<file path="src/rtl/blackjack_pkg.sv">
// Shared definitions for the blackjack table: FSM state codes, result codes and
// card/settlement helpers used by the hand accumulators and the table controller.
package blackjack_pkg;

    typedef logic [3:0] state_t;

    localparam state_t S_IDLE            = 4'd0;
    localparam state_t S_DEAL            = 4'd1;
    localparam state_t S_DEAL_WAIT       = 4'd2;
    localparam state_t S_CHECK_DEALER_BJ = 4'd3;
    localparam state_t S_PLAYER_TURN     = 4'd4;
    localparam state_t S_PLAYER_WAIT     = 4'd5;
    localparam state_t S_NEXT_SEAT       = 4'd6;
    localparam state_t S_DEALER_TURN     = 4'd7;
    localparam state_t S_DEALER_WAIT     = 4'd8;
    localparam state_t S_SETTLE          = 4'd9;
    localparam state_t S_DONE            = 4'd10;

    typedef enum logic [2:0] {
        RES_NONE      = 3'd0,
        RES_WIN       = 3'd1,
        RES_LOSE      = 3'd2,
        RES_TIE       = 3'd3,
        RES_BLACKJACK = 3'd4,
        RES_CHARLIE   = 3'd5
    } result_e;

    // Ace counts as 1 here; out-of-range ranks are treated like a ten-card.
    function automatic logic [3:0] card_value(input logic [3:0] rank);
        logic [3:0] v;
        if (rank == 4'd0 || rank > 4'd10) begin
            v = 4'd10;
        end else begin
            v = rank;
        end
        return v;
    endfunction

    function automatic logic [4:0] sat5(input logic [5:0] v);
        return (v > 6'd31) ? 5'd31 : v[4:0];
    endfunction

    function automatic result_e settle_seat(
        input logic [5:0] s_best, input logic s_bust, input logic s_bj, input logic s_charlie,
        input logic [5:0] d_best, input logic d_bust, input logic d_bj, input logic d_charlie
    );
        result_e r;
        if (s_bust)            r = RES_LOSE;
        else if (d_bj)         r = s_bj ? RES_TIE : RES_LOSE;
        else if (s_bj)         r = RES_BLACKJACK;
        else if (s_charlie)    r = RES_CHARLIE;
        else if (d_charlie)    r = RES_LOSE;
        else if (d_bust)       r = RES_WIN;
        else if (s_best > d_best) r = RES_WIN;
        else if (s_best < d_best) r = RES_LOSE;
        else                   r = RES_TIE;
        return r;
    endfunction

endpackage

</file>
<file path="src/rtl/blackjack_table_hand.sv">
// One blackjack hand: saturating hard sum, ace flag and card count, with the
// derived best/soft/bust/blackjack views.
module hand_accumulator
    import blackjack_pkg::*;
(
    input  logic       i_clk,
    input  logic       i_reset,
    input  logic       i_clear,
    input  logic       i_add,
    input  logic [3:0] i_rank,
    output logic [5:0] o_best,
    output logic       o_soft,
    output logic       o_bust,
    output logic       o_blackjack,
    output logic [2:0] o_count
);

    logic [5:0] r_hard;
    logic       r_ace;
    logic [2:0] r_count;
    logic [6:0] w_hardNext;

    assign w_hardNext = {1'b0, r_hard} + {3'b000, card_value(i_rank)};

    // Hand state: cleared at round start, one card folded in per add strobe.
    always_ff @(posedge i_clk) begin
        if (i_reset || i_clear) begin
            r_hard  <= 6'd0;
            r_ace   <= 1'b0;
            r_count <= 3'd0;
        end else if (i_add) begin
            r_hard  <= (w_hardNext > 7'd63) ? 6'd63 : w_hardNext[5:0];
            r_ace   <= r_ace | (i_rank == 4'd1);
            r_count <= (r_count == 3'd7) ? 3'd7 : r_count + 3'd1;
        end
    end

    // Derived hand views; one ace is promoted to 11 when it cannot bust the hand.
    always_comb begin
        o_soft = r_ace && (r_hard <= 6'd11);
        if (o_soft) begin
            o_best = r_hard + 6'd10;
        end else begin
            o_best = r_hard;
        end
        o_bust      = (o_best > 6'd21);
        o_blackjack = (r_count == 3'd2) && (o_best == 6'd21);
        o_count     = r_count;
    end

endmodule

</file>
<file path="src/rtl/blackjack_table.sv">
// Multi-seat blackjack round controller: deals, runs seat turns and the dealer
// turn, then settles every seat. Optional macro: DEALER_HITS_SOFT17_EN.
module blackjack_table
    import blackjack_pkg::*;
#(
    parameter int NUM_PLAYERS  = 2,
    parameter int MAX_CARDS    = 5,
    parameter int DEALER_STAND = 17,
    parameter int SEAT_W       = $clog2(NUM_PLAYERS + 1)
)(
    input  logic                     i_clk,
    input  logic                     i_reset,
    input  logic                     i_newRound,
    input  logic                     i_hit,
    input  logic                     i_stand,
    output logic                     o_cardReq,
    input  logic                     i_cardValid,
    input  logic [3:0]               i_cardRank,
    output logic [SEAT_W-1:0]        o_activeSeat,
    output logic [3:0]               o_gameState,
    output logic [NUM_PLAYERS*5-1:0] o_seatSum,
    output logic [4:0]               o_dealerSum,
    output logic [NUM_PLAYERS*3-1:0] o_seatResult,
    output logic                     o_roundDone
);

    localparam int NUM_HANDS = NUM_PLAYERS + 1;
    localparam logic [SEAT_W-1:0] DEALER_IDX = SEAT_W'(NUM_PLAYERS);
    localparam logic [SEAT_W-1:0] LAST_SEAT  = SEAT_W'(NUM_PLAYERS - 1);

    logic [3:0]               r_state;
    logic [SEAT_W-1:0]        r_seat;
    logic                     r_pass;
    logic                     r_cardReq;
    logic [NUM_PLAYERS*3-1:0] r_result;
    logic [NUM_PLAYERS*5-1:0] r_seatSum;
    logic [4:0]               r_dealerSum;

    logic [5:0]               w_best  [NUM_HANDS];
    logic [2:0]               w_count [NUM_HANDS];
    logic [NUM_HANDS-1:0]     w_soft, w_bust, w_bj, w_charlie, w_add;
    logic [NUM_PLAYERS*3-1:0] w_settle;
    logic                     w_clear, w_capture, w_seatDone, w_allBust;
    logic                     w_dealerWants, w_dealerDraw, w_dealerShown, w_unusedSoft;

    assign w_clear   = i_newRound && (r_state == S_IDLE || r_state == S_DONE);
    assign w_capture = r_cardReq && i_cardValid;

    for (genvar h = 0; h < NUM_HANDS; h++) begin : g_hand
        hand_accumulator u_hand (
            .i_clk       (i_clk),
            .i_reset     (i_reset),
            .i_clear     (w_clear),
            .i_add       (w_add[h]),
            .i_rank      (i_cardRank),
            .o_best      (w_best[h]),
            .o_soft      (w_soft[h]),
            .o_bust      (w_bust[h]),
            .o_blackjack (w_bj[h]),
            .o_count     (w_count[h])
        );
        assign w_charlie[h] = (w_count[h] == 3'(MAX_CARDS)) && !w_bust[h];
    end

    assign w_unusedSoft = &{1'b0, w_soft};

    // Route a captured card to whichever hand the seat pointer names.
    always_comb begin
        w_add = '0;
        for (int h = 0; h < NUM_HANDS; h++) begin
            w_add[h] = w_capture && (r_seat == SEAT_W'(h));
        end
    end

    assign w_seatDone = w_bust[r_seat] || (w_best[r_seat] == 6'd21) ||
                        (w_count[r_seat] == 3'(MAX_CARDS));
    assign w_allBust  = &w_bust[NUM_PLAYERS-1:0];

`ifdef DEALER_HITS_SOFT17_EN
    assign w_dealerWants = (w_best[NUM_PLAYERS] < 6'(DEALER_STAND)) ||
                           ((w_best[NUM_PLAYERS] == 6'd17) && w_soft[NUM_PLAYERS]);
`else
    assign w_dealerWants = (w_best[NUM_PLAYERS] < 6'(DEALER_STAND));
`endif
    assign w_dealerDraw  = w_dealerWants && (w_count[NUM_PLAYERS] < 3'(MAX_CARDS));
    assign w_dealerShown = (r_state == S_DEALER_TURN) || (r_state == S_DEALER_WAIT) ||
                           (r_state == S_SETTLE) || (r_state == S_DONE);

    // Per-seat settlement against the dealer hand.
    always_comb begin
        w_settle = '0;
        for (int s = 0; s < NUM_PLAYERS; s++) begin
            w_settle[s*3 +: 3] = settle_seat(w_best[s], w_bust[s], w_bj[s], w_charlie[s],
                                             w_best[NUM_PLAYERS], w_bust[NUM_PLAYERS],
                                             w_bj[NUM_PLAYERS], w_charlie[NUM_PLAYERS]);
        end
    end

    // Round sequencer, card request handshake and result latching.
    always_ff @(posedge i_clk) begin
        if (i_reset) begin
            r_state   <= S_IDLE;
            r_seat    <= '0;
            r_pass    <= 1'b0;
            r_cardReq <= 1'b0;
            r_result  <= '0;
        end else begin
            case (r_state)
                S_IDLE, S_DONE: begin
                    if (i_newRound) begin
                        r_state  <= S_DEAL;
                        r_seat   <= '0;
                        r_pass   <= 1'b0;
                        r_result <= '0;
                    end
                end
                S_DEAL: begin
                    r_cardReq <= 1'b1;
                    r_state   <= S_DEAL_WAIT;
                end
                S_DEAL_WAIT: begin
                    if (w_capture) begin
                        r_cardReq <= 1'b0;
                        if (r_seat != DEALER_IDX) begin
                            r_seat  <= r_seat + SEAT_W'(1);
                            r_state <= S_DEAL;
                        end else if (r_pass) begin
                            r_state <= S_CHECK_DEALER_BJ;
                        end else begin
                            r_seat  <= '0;
                            r_pass  <= 1'b1;
                            r_state <= S_DEAL;
                        end
                    end
                end
                S_CHECK_DEALER_BJ: begin
                    if (w_bj[NUM_PLAYERS]) begin
                        r_state <= S_SETTLE;
                    end else begin
                        r_seat  <= '0;
                        r_state <= S_PLAYER_TURN;
                    end
                end
                S_PLAYER_TURN: begin
                    if (w_seatDone || i_stand) begin
                        r_state <= S_NEXT_SEAT;
                    end else if (i_hit) begin
                        r_cardReq <= 1'b1;
                        r_state   <= S_PLAYER_WAIT;
                    end
                end
                S_PLAYER_WAIT: begin
                    if (w_capture) begin
                        r_cardReq <= 1'b0;
                        r_state   <= S_PLAYER_TURN;
                    end
                end
                S_NEXT_SEAT: begin
                    if (r_seat == LAST_SEAT) begin
                        r_seat  <= DEALER_IDX;
                        r_state <= S_DEALER_TURN;
                    end else begin
                        r_seat  <= r_seat + SEAT_W'(1);
                        r_state <= S_PLAYER_TURN;
                    end
                end
                S_DEALER_TURN: begin
                    if (w_allBust || !w_dealerDraw) begin
                        r_state <= S_SETTLE;
                    end else begin
                        r_cardReq <= 1'b1;
                        r_state   <= S_DEALER_WAIT;
                    end
                end
                S_DEALER_WAIT: begin
                    if (w_capture) begin
                        r_cardReq <= 1'b0;
                        r_state   <= S_DEALER_TURN;
                    end
                end
                S_SETTLE: begin
                    r_result <= w_settle;
                    r_state  <= S_DONE;
                end
                default: begin
                    r_state   <= S_IDLE;
                    r_cardReq <= 1'b0;
                end
            endcase
        end
    end

    // Displayed sums; the dealer total stays hidden until the dealer plays.
    always_ff @(posedge i_clk) begin
        if (i_reset) begin
            r_seatSum   <= '0;
            r_dealerSum <= 5'd0;
        end else begin
            for (int s = 0; s < NUM_PLAYERS; s++) begin
                r_seatSum[s*5 +: 5] <= sat5(w_best[s]);
            end
            r_dealerSum <= w_dealerShown ? sat5(w_best[NUM_PLAYERS]) : 5'd0;
        end
    end

    assign o_cardReq    = r_cardReq;
    assign o_activeSeat = r_seat;
    assign o_gameState  = r_state;
    assign o_seatSum    = r_seatSum;
    assign o_dealerSum  = r_dealerSum;
    assign o_seatResult = r_result;
    assign o_roundDone  = (r_state == S_DONE);

endmodule

</file>
<file path="config.mk">
export PLATFORM = asap7
export DESIGN_NAME = blackjack_table
export DESIGN_NICKNAME = d
export VERILOG_FILES = /design/src/rtl/blackjack_pkg.sv /design/src/rtl/blackjack_table_hand.sv /design/src/rtl/blackjack_table.sv
export SDC_FILE = /design/constraint.sdc
export NUM_CORES = 1
export LEC_CHECK = 0
export ABC_AREA = 1
export BUFFER_PORTS_ARGS = -buffer_cell BUFx2_ASAP7_75t_R
export CORE_UTILIZATION = 28
export CORNER = BC
export DETAILED_ROUTE_END_ITERATION = 7
export MAX_ROUTING_LAYER = M5
export PLACE_DENSITY = 0.47
export SYNTH_ARGS = -nofsm -noshare
export SYNTH_HDL_FRONTEND = slang
export SYNTH_SLANG_ARGS = --single-unit
</file>
<file path="constraint.sdc">
# times in ps, capacitances in fF
create_clock -name i_clk -period 730 [get_ports i_clk]
set_input_delay 36.5 -clock i_clk [delete_from_list [all_inputs] [get_ports i_clk]]
set_output_delay 36.5 -clock i_clk [all_outputs]
set_load 1 [all_outputs]
</file>
# Word-level counts from Yosys, hierarchy flattened

Index checks and enable logic that the tools add are counted.

Bits in registers: 59
Output and inout port bits: 29
Logic and storage cells: 207

Add/subtract/negate cells: 10
Order comparisons: 21
Equal/unequal tests: 40
Multiplexer cells: 69
Bitwise gates (word level): 6
Reduce and logical (&&, ||, !) cells: 45

Operator list:

| cell                                                          | number |
|---|---|
| two-way mux 6 bit                                             | 9 |
| one-hot mux 4 bit (10 select lines)                           | 1 |
| two-way mux 3 bit                                             | 13 |
| greater-than comparator 6 x 5 -> 1 bit, second input constant | 6 |
| two-way mux 4 bit                                             | 8 |
| two-way mux 2 bit                                             | 15 |
| == test 6 x 5 -> 1 bit, second input constant                 | 4 |
| adder 6 x 4 -> 7 bit                                          | 3 |
| == test 3 bit, second input constant                          | 7 |
| greater-than comparator 7 x 6 -> 1 bit, second input constant | 3 |
| != test 2 bit, second input constant                          | 10 |
| adder 6 x 4 -> 6 bit, second input constant                   | 3 |
| <= comparator 6 x 4 -> 1 bit, second input constant           | 3 |
| == test 4 x 3 -> 1 bit, second input constant                 | 4 |
| logical AND 1 bit                                             | 15 |
| two-way mux 5 bit                                             | 3 |
| AND reduction 5 bit                                           | 3 |
| two-way mux 1 bit                                             | 13 |
| binary-select mux 6 bit (select 2 bit)                        | 1 |
| == test 4 bit, second input constant                          | 3 |
| greater-than comparator 6 bit                                 | 2 |
| less-than comparator 6 bit                                    | 2 |
| one-hot mux 6 bit (2 select lines)                            | 1 |
| logical OR 1 bit                                              | 10 |
| 32 further kinds                                              | 49 |

# Longest topological paths before layout

Gate-level depths: netlist of run 1.

Depth in word-level cells: 13
Gate-level depth with buffers: 16
Mapped depth without buffers: 15

# Cells and area by module

A second synthesis of run 1 with hierarchy kept.

Cell total of the unflattened synthesis: 691
Area, all modules: 77.332 sq um

Modules (own cells, without submodules):

| module                                  | instances | cells each | area each (sq um) | sequential area each (sq um) |
|---|---|---|---|---|
| blackjack_table                         | 1         | 370        | 39.541            | 8.456 |
| hand_accumulator (g_hand[0].u_hand ...) | 2         | 109        | 12.860            | 2.916 |
| hand_accumulator (g_hand[2].u_hand)     | 1         | 103        | 12.072            | 2.916 |

# Worst setup path after synthesis of run 1

No wires, ideal clock.

Path type: register -> register
Start point: register g_hand[2].u_hand.r_hard[3]
End point: register r_cardReq (netlist: o_cardReq)
Setup time: 15.4 ps
Arrival: 265.0 ps
Data required time: 714.6 ps
Path slack: 449.6 ps
Stages on the path, launching flop included: 13
Period minus slack after synthesis: 280.4 ps
Cell sequence: DFFHQNx1 -> OAI21x1 -> NOR2x2 -> AOI21x1 -> INVx3 -> AOI21x1 -> AOI21x1 -> OAI21x1 -> AOI21x1 -> OAI21x1 -> NAND2x1 -> AND2x2 -> NOR2x2

Longest elaborated chain between the ends: 12
Elaborated cells between the ends (all ways): 21
Those cells by class: 1 x add/sub; 3 x order compare; 3 x eq/ne; 6 x mux; 8 x reduce/logical

RTL lines:

| element                                                                                        | RTL line                   | RTL |
|---|---|---|
| start, declared                                                                                | blackjack_table_hand.sv:18 | `logic [5:0] r_hard;` |
| start signal, assigned                                                                         | blackjack_table_hand.sv:32 | `r_hard <= (w_hardNext > 7'd63) ? 6'd63 : w_hardNext[5:0];` |
| <= comparator 6 x 4 -> 1 bit                                                                   | blackjack_table_hand.sv:40 | `o_soft = r_ace && (r_hard <= 6'd11);` |
| logical AND 1 bit                                                                              | blackjack_table_hand.sv:40 |  |
| two-way mux 6 bit (*)                                                                          | blackjack_table_hand.sv:41 | `if (o_soft) begin` |
| parallel branches: the longest is 8 deep, another holds greater-than comparator 6 x 5 -> 1 bit | --                         |  |
| AND reduction 5 bit (no line) (*)                                                              | --                         |  |
| end signal, assigned                                                                           | blackjack_table.sv:148     | `r_cardReq <= 1'b1;` |
| end signal, assigned                                                                           | blackjack_table.sv:154     | `r_cardReq <= 1'b0;` |
| end signal, assigned                                                                           | blackjack_table.sv:171     | `r_cardReq <= 1'b1;` |
| end, declared                                                                                  | blackjack_table.sv:34      | `logic r_cardReq;` |

Every way passes the cells marked *. The select of a mux whose other input is x is not followed.
A chain may end at the register's enable or synchronous reset.

# Worst setup path in the final report of run 1

Start point: register g_hand[2].u_hand.r_hard[5]
End point: register r_cardReq (netlist: o_cardReq)

The elaborated chain is that of the path after synthesis.

==> results.yml, run 1 <==
run_status:
  outcome: "complete, no violations"
yosys:
  syn_inst: 637
  ys_warn_count: 1
  netlist.area_leader.share: 0.238
  syn-num-nets: 653
  synth.largest_area_cell: "DFFHQNx1"
  ys_ff_latch: 59
  avgSynthCellArea_um2: 0.113
  ys_types: 36
  syn_area_um2: 72.2
  ys_seq_area_frac: 0.238
  synthTopCellsByArea: "DFFHQNx1 24%, NOR2x1 9.5%, NAND2x1 8.8%, OAI21x1 7.9%, INVx1 6.9%"
drt:
  routed.top_layer: "M5"
  via_per_inst: 6.50
  ant_nets: 0
  drt-initial-drc-count: 90
  wl_um: 1610
  wl_m2_um: 689
  route.m4.wl_um: 78
  wl_per_cell_um: 2.04
  dr_wl_m3_um: 806
  dr.pass1.iters: 3
  via_count: 5132
  drc: 0
clock_network:
  insertion_delay_ps: 46
  cts.sinks: 59
  clkTransAtPathRegs_ps: 16
  cts_resized: 0
  cts_buffers: 9
  cts_setup_buffers: 0
  root_buffer: "BUFx4"
  cts_max_level: 3
  tritoncts: "done"
  cts_hold_repair.buffers: 0
  clk_path_buf_depth: 2
die:
  io_pins: 39
  core_area_um2: 255
  rows: 59
  die_w_um: 18.1
  dieArea_um2: 326
  dieHeight_um: 18.1
  start_util: 0.283
timing:
  setup_violations: 0
  skew_ps: 2.51
  hold_viol: 0
  setup_tns_ps: 0
  period_minus_slack_ps: 317
  relSlewSlack: 0.648
  worst_pin_slew_ps: 113
  max_freq_mhz: 3150
  rsz0062_at_grt: "false"
  fin_crit_sh: 0.435
  slew_violations: 0
cells_and_area:
  synthToLayoutAreaGrowth_pct: 8.79
  layout-drive-gt1-share: 0.244
  layout_common_cells: "114 x INVx1, 78 x NOR2x1, 73 x NAND2x1"
  final_common_cell: "INVx1"
  final_area_um2: 78.5
  fin_util: 0.308
  nets: 684
  n_antenna_cell: 0
placed_design:
  dpl_cell_area_um2: 76.6
  port_buffers: 38
  gp_congestion: 0.612
  dp_hpwl_um: 1310
critical_path:
  cp-start-kind: "flip-flop"
  rrSetupSlack_ps: 413
  criticalPathCategory: "flip-flop to flip-flop"
  required_ps: 768
  r2r_cells: 13
  cp-endpoint: "o_cardReq"
  startpoint: "g_hand[2].u_hand.r_hard[5]"
  end_kind: "flip-flop"
  critPathArrivalTime_ps: 356
  crit_fanout: 12
  reg2reg_from: "g_hand[2].u_hand.r_hard[5]"
  worstReg2RegEnd: "o_cardReq"
hold_path:
  hold_class: "input pin to flip-flop"
power_and_ir_drop:
  powerDensity_nw_per_um2: 5550
  ir_drop_uv: 2550
  leakage_nw: 53.0
run:
  maxCapViolations: 0
global_route:
  grt_usage: 0.0817
  grt_overflow: 0
  grt_pass1_wl_um: 2570
  grt_max_degree: 18
  grt_pass1_vias: 4911
==> report_power, final <==
group          internal [W]  total (W)  switching (W)
clock network     0.0000635   0.000109      0.0000452
registers          0.000135   0.000147      0.0000123
logic             0.0000697   0.000179       0.000109
==> through the flow <==
step / power (W) / instances / hold WS, ps / setup slack (ps)
CTS: 0.000438 / 790 / 14.3 / 411
global route: 0.000451 / 790 / 14.8 / 395
floorplan: 0.000312 / 637 / 42.6 / 450
global placement: 0.000332 / 775 / 48.2 / 415
finish: 0.000435 / 790 / 16.1 / 413
detailed placement: 0.000331 / 775 / 48.4 / 408
==> kinds of logic (layout without fill, tap and decap cells) <==
family / after synthesis / after routing / share of synthesized area
compound gates: 162 / 162 / 0.269
buf+inv: 138 / 173 / 0.0984
fa+ha+maj: 12 / 12 / 0.0279
flops: 59 / 59 / 0.238
xor+xnor: 21 / 21 / 0.0469
simple gates: 245 / 245 / 0.320
==> critical path, stage by stage (launching register included) <==
cell and delay (ps):
DFFHQNx1 64, INVx1 50, AOI21x1 21, NAND2x1 13, OAI21x1 24, NOR2x1 23, NAND2x1 15, AOI21x1 15
OAI21x1 14, AOI21x1 15, OAI21x1 16, NAND2x1 11, AND2x2 19, NOR2x2 7
==> per-layer routing <==
metal | up-vias | GRT usage
M7 | - | -
M6 | 0 | -
M5 | 0 | 0.0187
M4 | 34 | 0.0136
M3 | 152 | 0.127
M2 | 2847 | 0.145
M1 | 2099 | -
==> final cells by class <==
cell class / count / area, µm²
fill: 1237 / 176
multi-input combinational: 440 / 47.9
sequential: 59 / 17.2
clock buffer: 15 / 1.88
inverter: 120 / 5.35
timing repair buffer: 38 / 2.77
tap: 118 / 3.44
==> worst min path at each step <==
stage | start | to | cells past startpoint
floorplan | g_hand[0].u_hand.r_hard[5] | o_seatSum[2] | 1
global placement | o_seatResult[0] | o_seatResult[0] | 3
detailed placement | o_seatResult[1] | o_seatResult[1] | 3
CTS | i_reset | o_seatResult[4] | 2
global route | i_reset | o_gameState[3] | 2
finish | i_reset | o_seatResult[4] | 2
==> flip-flops by register name, summed over array words and instances, names as in the netlist <==
register               cells
o_seatSum                 10
o_gameState                4
o_dealerSum                5
r_pass                     1
o_cardReq                  1
o_seatResult               6
o_activeSeat               2
g_hand.u_hand.r_hard      18
g_hand.u_hand.o_count      9
g_hand.u_hand.r_ace        3
==> synthesized netlist by cell type (all sizes together) <==
| master | n |
|---|---|
| AOI22 | 3 |
| NAND2 | 76 |
| BUF | 18 |
| NOR3 | 5 |
| AND3 | 29 |
| DFFHQN | 59 |
| OR4 | 7 |
| OR2 | 1 |
| FA | 6 |
| AO21 | 17 |
| OR3 | 3 |
| AOI21 | 38 |
| OA211 | 8 |
| AND2 | 32 |
| OAI21 | 49 |
| AND4 | 2 |
| XOR2 | 21 |
| OAI22 | 2 |
| OA21 | 30 |
| NAND3 | 10 |
| INV | 120 |
| AO221 | 1 |
| AO31 | 1 |
| MAJ | 6 |
| AOI221 | 13 |
| NOR2 | 80 |
No activity file was read; power rests on OpenSTA's default activity.
==> inputs of run 2 (changes only) <==
Clock period 730 ps to 300 ps, I/O delays scaled along.
==> results.yml, run 2 (same netlist as run 1, synthesis figures left out) <==
timing:
  setup_tns_ps: 0
  hold_viol: 0
  setup_violations: 0
  relSlewSlack: 0.805
  worst_pin_slew_ps: 62.5
  rsz0062_at_grt: "false"
  period_minus_slack_ps: 282
  skew_ps: 2.84
  max_freq_mhz: 3540
  slew_violations: 0
  layout_setup_ws_ps: 17.8
  fin_crit_sh: 0.941
cells_and_area:
  n_antenna_cell: 0
  synthToLayoutAreaGrowth_pct: 12.0
  layout-drive-gt1-share: 0.275
  largest_register_ffs: 18
  nets: 712
  largest-register: "g_hand.u_hand.r_hard"
  n_fill_cell: 1252
  fin_cells: 819
  final_common_cell: "INVx1"
  layout_common_cells: "114 x INVx1, 78 x NOR2x1, 73 x NAND2x1"
critical_path:
  required_ps: 339
  cp-start-kind: "flip-flop"
  critPathArrivalTime_ps: 321
  criticalPathCategory: "flip-flop to flip-flop"
  crit_fanout: 6
  end_kind: "flip-flop"
placed_design:
  dp_hpwl_um: 1360
  port_buffers: 38
  gp_congestion: 0.603
  dp_worst_setup_slack_ps: 17.1
  dp.cells: 801
clock_network:
  clk_path_buf_depth: 2
  cts_max_level: 3
  cts.sinks: 59
  cts_resized: 0
  cts_hold_repair.buffers: 2
  clkTransAtPathRegs_ps: 16
  root_buffer: "BUFx4"
  cts_buffers: 9
  cts_setup_buffers: 0
  tritoncts: "done"
  insertion_delay_ps: 47
die:
  rows: 59
  dieHeight_um: 18.1
  io_pins: 39
  dieArea_um2: 326
  die_w_um: 18.1
  start_util: 0.283
  core_area_um2: 255
drt:
  via_count: 5139
  drt-initial-drc-count: 61
  ant_nets: 0
  dr_wl_m3_um: 810
  drc: 0
  wl_per_cell_um: 1.98
  wl_m2_um: 694
  via_per_inst: 6.27
  route.m4.wl_um: 82
  dr.pass1.iters: 3
  wl_um: 1620
power_and_ir_drop:
  ir_drop_uv: 4820
  leakage_nw: 56.2
  powerDensity_nw_per_um2: 13100
global_route:
  grt_pass1_vias: 4986
  grt_pass1_wl_um: 2570
  grt_overflow: 0
  grt_usage: 0.0822
  grt_max_degree: 17
run:
  maxCapViolations: 0
hold_path:
  hold_class: "input pin to flip-flop"
run_status:
  outcome: "complete, no violations"
run 2: cell count changes in the layout (fill, tap and decap cells not counted):
cell	before	now
INVx3	1	4
BUFx12	3	2
BUFx3	0	26
BUFx2	40	41
run 2: final timing paths:
kind / from / endpoint / cells after the start / slack [ps]
worst min register to register: g_hand[1].u_hand.r_hard[5] / o_seatSum[7] / 1 / 46
worst min-delay path: i_reset / o_seatSum[7] / 3 / 5
worst max-delay path: g_hand[2].u_hand.r_hard[3] / o_cardReq / 12 / 18
worst max register to register: g_hand[2].u_hand.r_hard[3] / o_cardReq / 12 / 18
run 2: stage by stage:
step | util | hold slack (ps) | total power, W | instance area [µm²]
floorplan | - | 24.5 | 0.000759 | 72.2
global placement | 0.310 | 46.2 | 0.000821 | 78.9
detailed placement | 0.310 | 46.4 | 0.000820 | 78.9
CTS | 0.318 | 4.50 | 0.00107 | 80.8
global route | 0.318 | 5.39 | 0.00110 | 80.8
finish | 0.318 | 4.90 | 0.00106 | 80.8
run 2: layer usage:
layer,up-vias,global-route usage,share of wire
M5,0,0.0159,0.021
M3,150,0.128,0.50
M6,0,-,0
M2,2804,0.146,0.43
M1,2156,-,-
M7,-,-,0
M4,29,0.0165,0.051
run 2: worst max-delay path, stage by stage, from the launching register on:
cell and delay, ps:
DFFHQNx1 51, OAI21x1 31, NOR2x2 19, AOI21x1 28
INVx3 14, AOI21x1 23, AOI21x1 22, OAI21x1 13
AOI21x1 15, OAI21x1 16, NAND2x1 11, AND2x2 19
NOR2x2 7
run 2: final cells by class:
cell class | instances | area (µm²) | area share
multi-input combinational | 440 | 47.9 | 0.592
sequential | 59 | 17.2 | 0.213
inverter | 120 | 5.35 | 0.0662
timing repair buffer | 66 | 5.19 | 0.0642
tap | 118 | 3.44 | 0.0426
clock buffer | 13 | 1.57 | 0.0195
clock inverter | 3 | 0.219 | 0.00271
run 2: power breakdown:
group | internal, W | total [W] | leakage (nW) | switching [W]
logic | 0.000180 | 0.000455 | 45.1 | 0.000275
clock network | 0.000133 | 0.000249 | 1.42 | 0.000116
registers | 0.000329 | 0.000354 | 9.72 | 0.0000252
==> inputs of run 3 (changes only) <==
Settings changed: GPL_TIMING_DRIVEN set to 0.
==> results.yml, run 3 (same netlist as run 1, synthesis figures left out) <==
cells_and_area:
  fin_cells: 813
  nets: 706
  layout_common_cells: "114 x INVx1, 78 x NOR2x1, 73 x NAND2x1"
  largest-register: "g_hand.u_hand.r_hard"
  largest_register_ffs: 18
  n_antenna_cell: 0
  synthToLayoutAreaGrowth_pct: 12.2
  layout-drive-gt1-share: 0.272
  final_common_cell: "INVx1"
  fin_util: 0.318
timing:
  hold_viol: 0
  rsz0062_at_grt: "false"
  layout_setup_ws_ps: 12.7
  skew_ps: 3.02
  setup_violations: 0
  fin_crit_sh: 0.958
  period_minus_slack_ps: 287
  max_freq_mhz: 3480
  relSlewSlack: 0.810
  worst_pin_slew_ps: 60.8
  holdWs_ps: 3.94
  slew_violations: 0
clock_network:
  root_buffer: "BUFx4"
  tritoncts: "done"
  cts_buffers: 9
  clk_path_buf_depth: 2
  clkTransAtPathRegs_ps: 17
  cts.sinks: 59
  cts_max_level: 3
  insertion_delay_ps: 47
power_and_ir_drop:
  leakage_nw: 56.3
  switching_share: 0.380
  p_clk_frac: 0.266
  seqPwrFrac: 0.314
  p_switching_w: 0.000418
  comb_power_share: 0.421
  ir_drop_uv: 5230
  powerDensity_nw_per_um2: 13600
  internal_power_w: 0.000682
  power_w: 0.00110
critical_path:
  criticalPathCategory: "flip-flop to flip-flop"
  cp-start-kind: "flip-flop"
  slowest_stage: "DFFHQNx1"
  critPathArrivalTime_ps: 327
  end_kind: "flip-flop"
  worst_path_largest_cell_delay_ps: 45
  path_cells: "BUFx3 -> NOR2x1 -> NOR3x2 -> NAND2x1 -> AOI21x1 -> NAND2x1 -> OAI21x1 -> NOR2x1 -> AOI21x1 -> OAI21x1 -> NAND2x1 -> AND2x2 -> NOR2x2"
  critPathTopFamily: "simple AND/OR/NAND/NOR gates"
  crit_fanout: 8
  crit_buf_inv: 1
  crit_top_cell: "NAND2x1"
  required_ps: 340
die:
  dieArea_um2: 326
  start_util: 0.283
  die_w_um: 18.1
  dieHeight_um: 18.1
  rows: 59
  core_area_um2: 255
  io_pins: 39
drt:
  wl_um: 1610
  dr_wl_m3_um: 789
  routed.top_layer: "M5"
  wl_per_cell_um: 1.98
  via_per_inst: 6.33
  ant_nets: 0
  drc: 0
  dr.pass1.iters: 3
  wl_m2_um: 707
  drt-initial-drc-count: 41
  route.m4.wl_um: 77
  via_count: 5146
hold_path:
  hold_class: "input pin to flip-flop"
global_route:
  grt_usage: 0.0814
  grt_pass1_wl_um: 2550
  grt_pass1_vias: 4934
  grt_overflow: 0
  grt_max_degree: 11
placed_design:
  dp.cells: 793
  dp_hpwl_um: 1320
  gp_congestion: 0.607
  dp_worst_setup_slack_ps: -12.8
  port_buffers: 38
run:
  maxCapViolations: 0
run_status:
  outcome: "complete, no violations"
run 3: worst register-to-register path, delay by kind of cell (launching register included):
kind            cells  stage delay [ps]
simple gates        8              146
compound gates      4               66
flops               1               45
buf+inv             1               24
run 3: cell type report:
cell class	instances	area, µm²
fill	1277	174
multi-input combinational	440	48.0
sequential	59	17.2
inverter	120	5.35
tap	118	3.44
timing repair buffer	42	3.09
clock buffer	14	1.97
buffer	18	1.75
clock inverter	2	0.146
run 3: power by group through the flow:
| stage | clock network (W) | logic, W | registers (W) |
|---|---|---|---|
| 3_3_place_gp | 0 | 0.000464 | 0.000356 |
| 2_1_floorplan | 0 | 0.000405 | 0.000355 |
| 3_5_place_dp | 0 | 0.000464 | 0.000356 |
| 4_1_cts | 0.000298 | 0.000466 | 0.000345 |
| 5_1_grt | 0.000309 | 0.000486 | 0.000346 |
| 6_report | 0.000292 | 0.000463 | 0.000345 |
run 3: what timing repair did:
action,in CTS,in global routing
setup buffers,2,0
pin swaps,1,0
hold endpoints to repair,5,0
gates resized for setup,0,2
hold buffers,2,0
setup endpoints to repair,3,5
run 3: per-stage QoR:
step | instance area [µm²] | setup TNS (ps)
after floorplan | 72.2 | 0
after global placement | 78.4 | -21.4
after detailed placement | 78.4 | -32.4
after CTS | 80.8 | 0
after global routing | 81.0 | 0
final | 81.0 | 0
run 3: final timing paths:
kind	from	end	slack [ps]	cells past startpoint
min reg2reg	g_hand[0].u_hand.r_hard[5]	o_seatSum[2]	47	1
min	i_reset	o_cardReq	4	5
max reg2reg	g_hand[0].u_hand.r_hard[3]	o_cardReq	13	13
max	g_hand[0].u_hand.r_hard[3]	o_cardReq	13	13
run 3: layer usage:
layer,track usage,vias to the layer above
M1,-,2143
M2,0.147,2814
M3,0.126,157
M4,0.0141,32
M5,0.0173,0
M6,-,0
M7,-,-
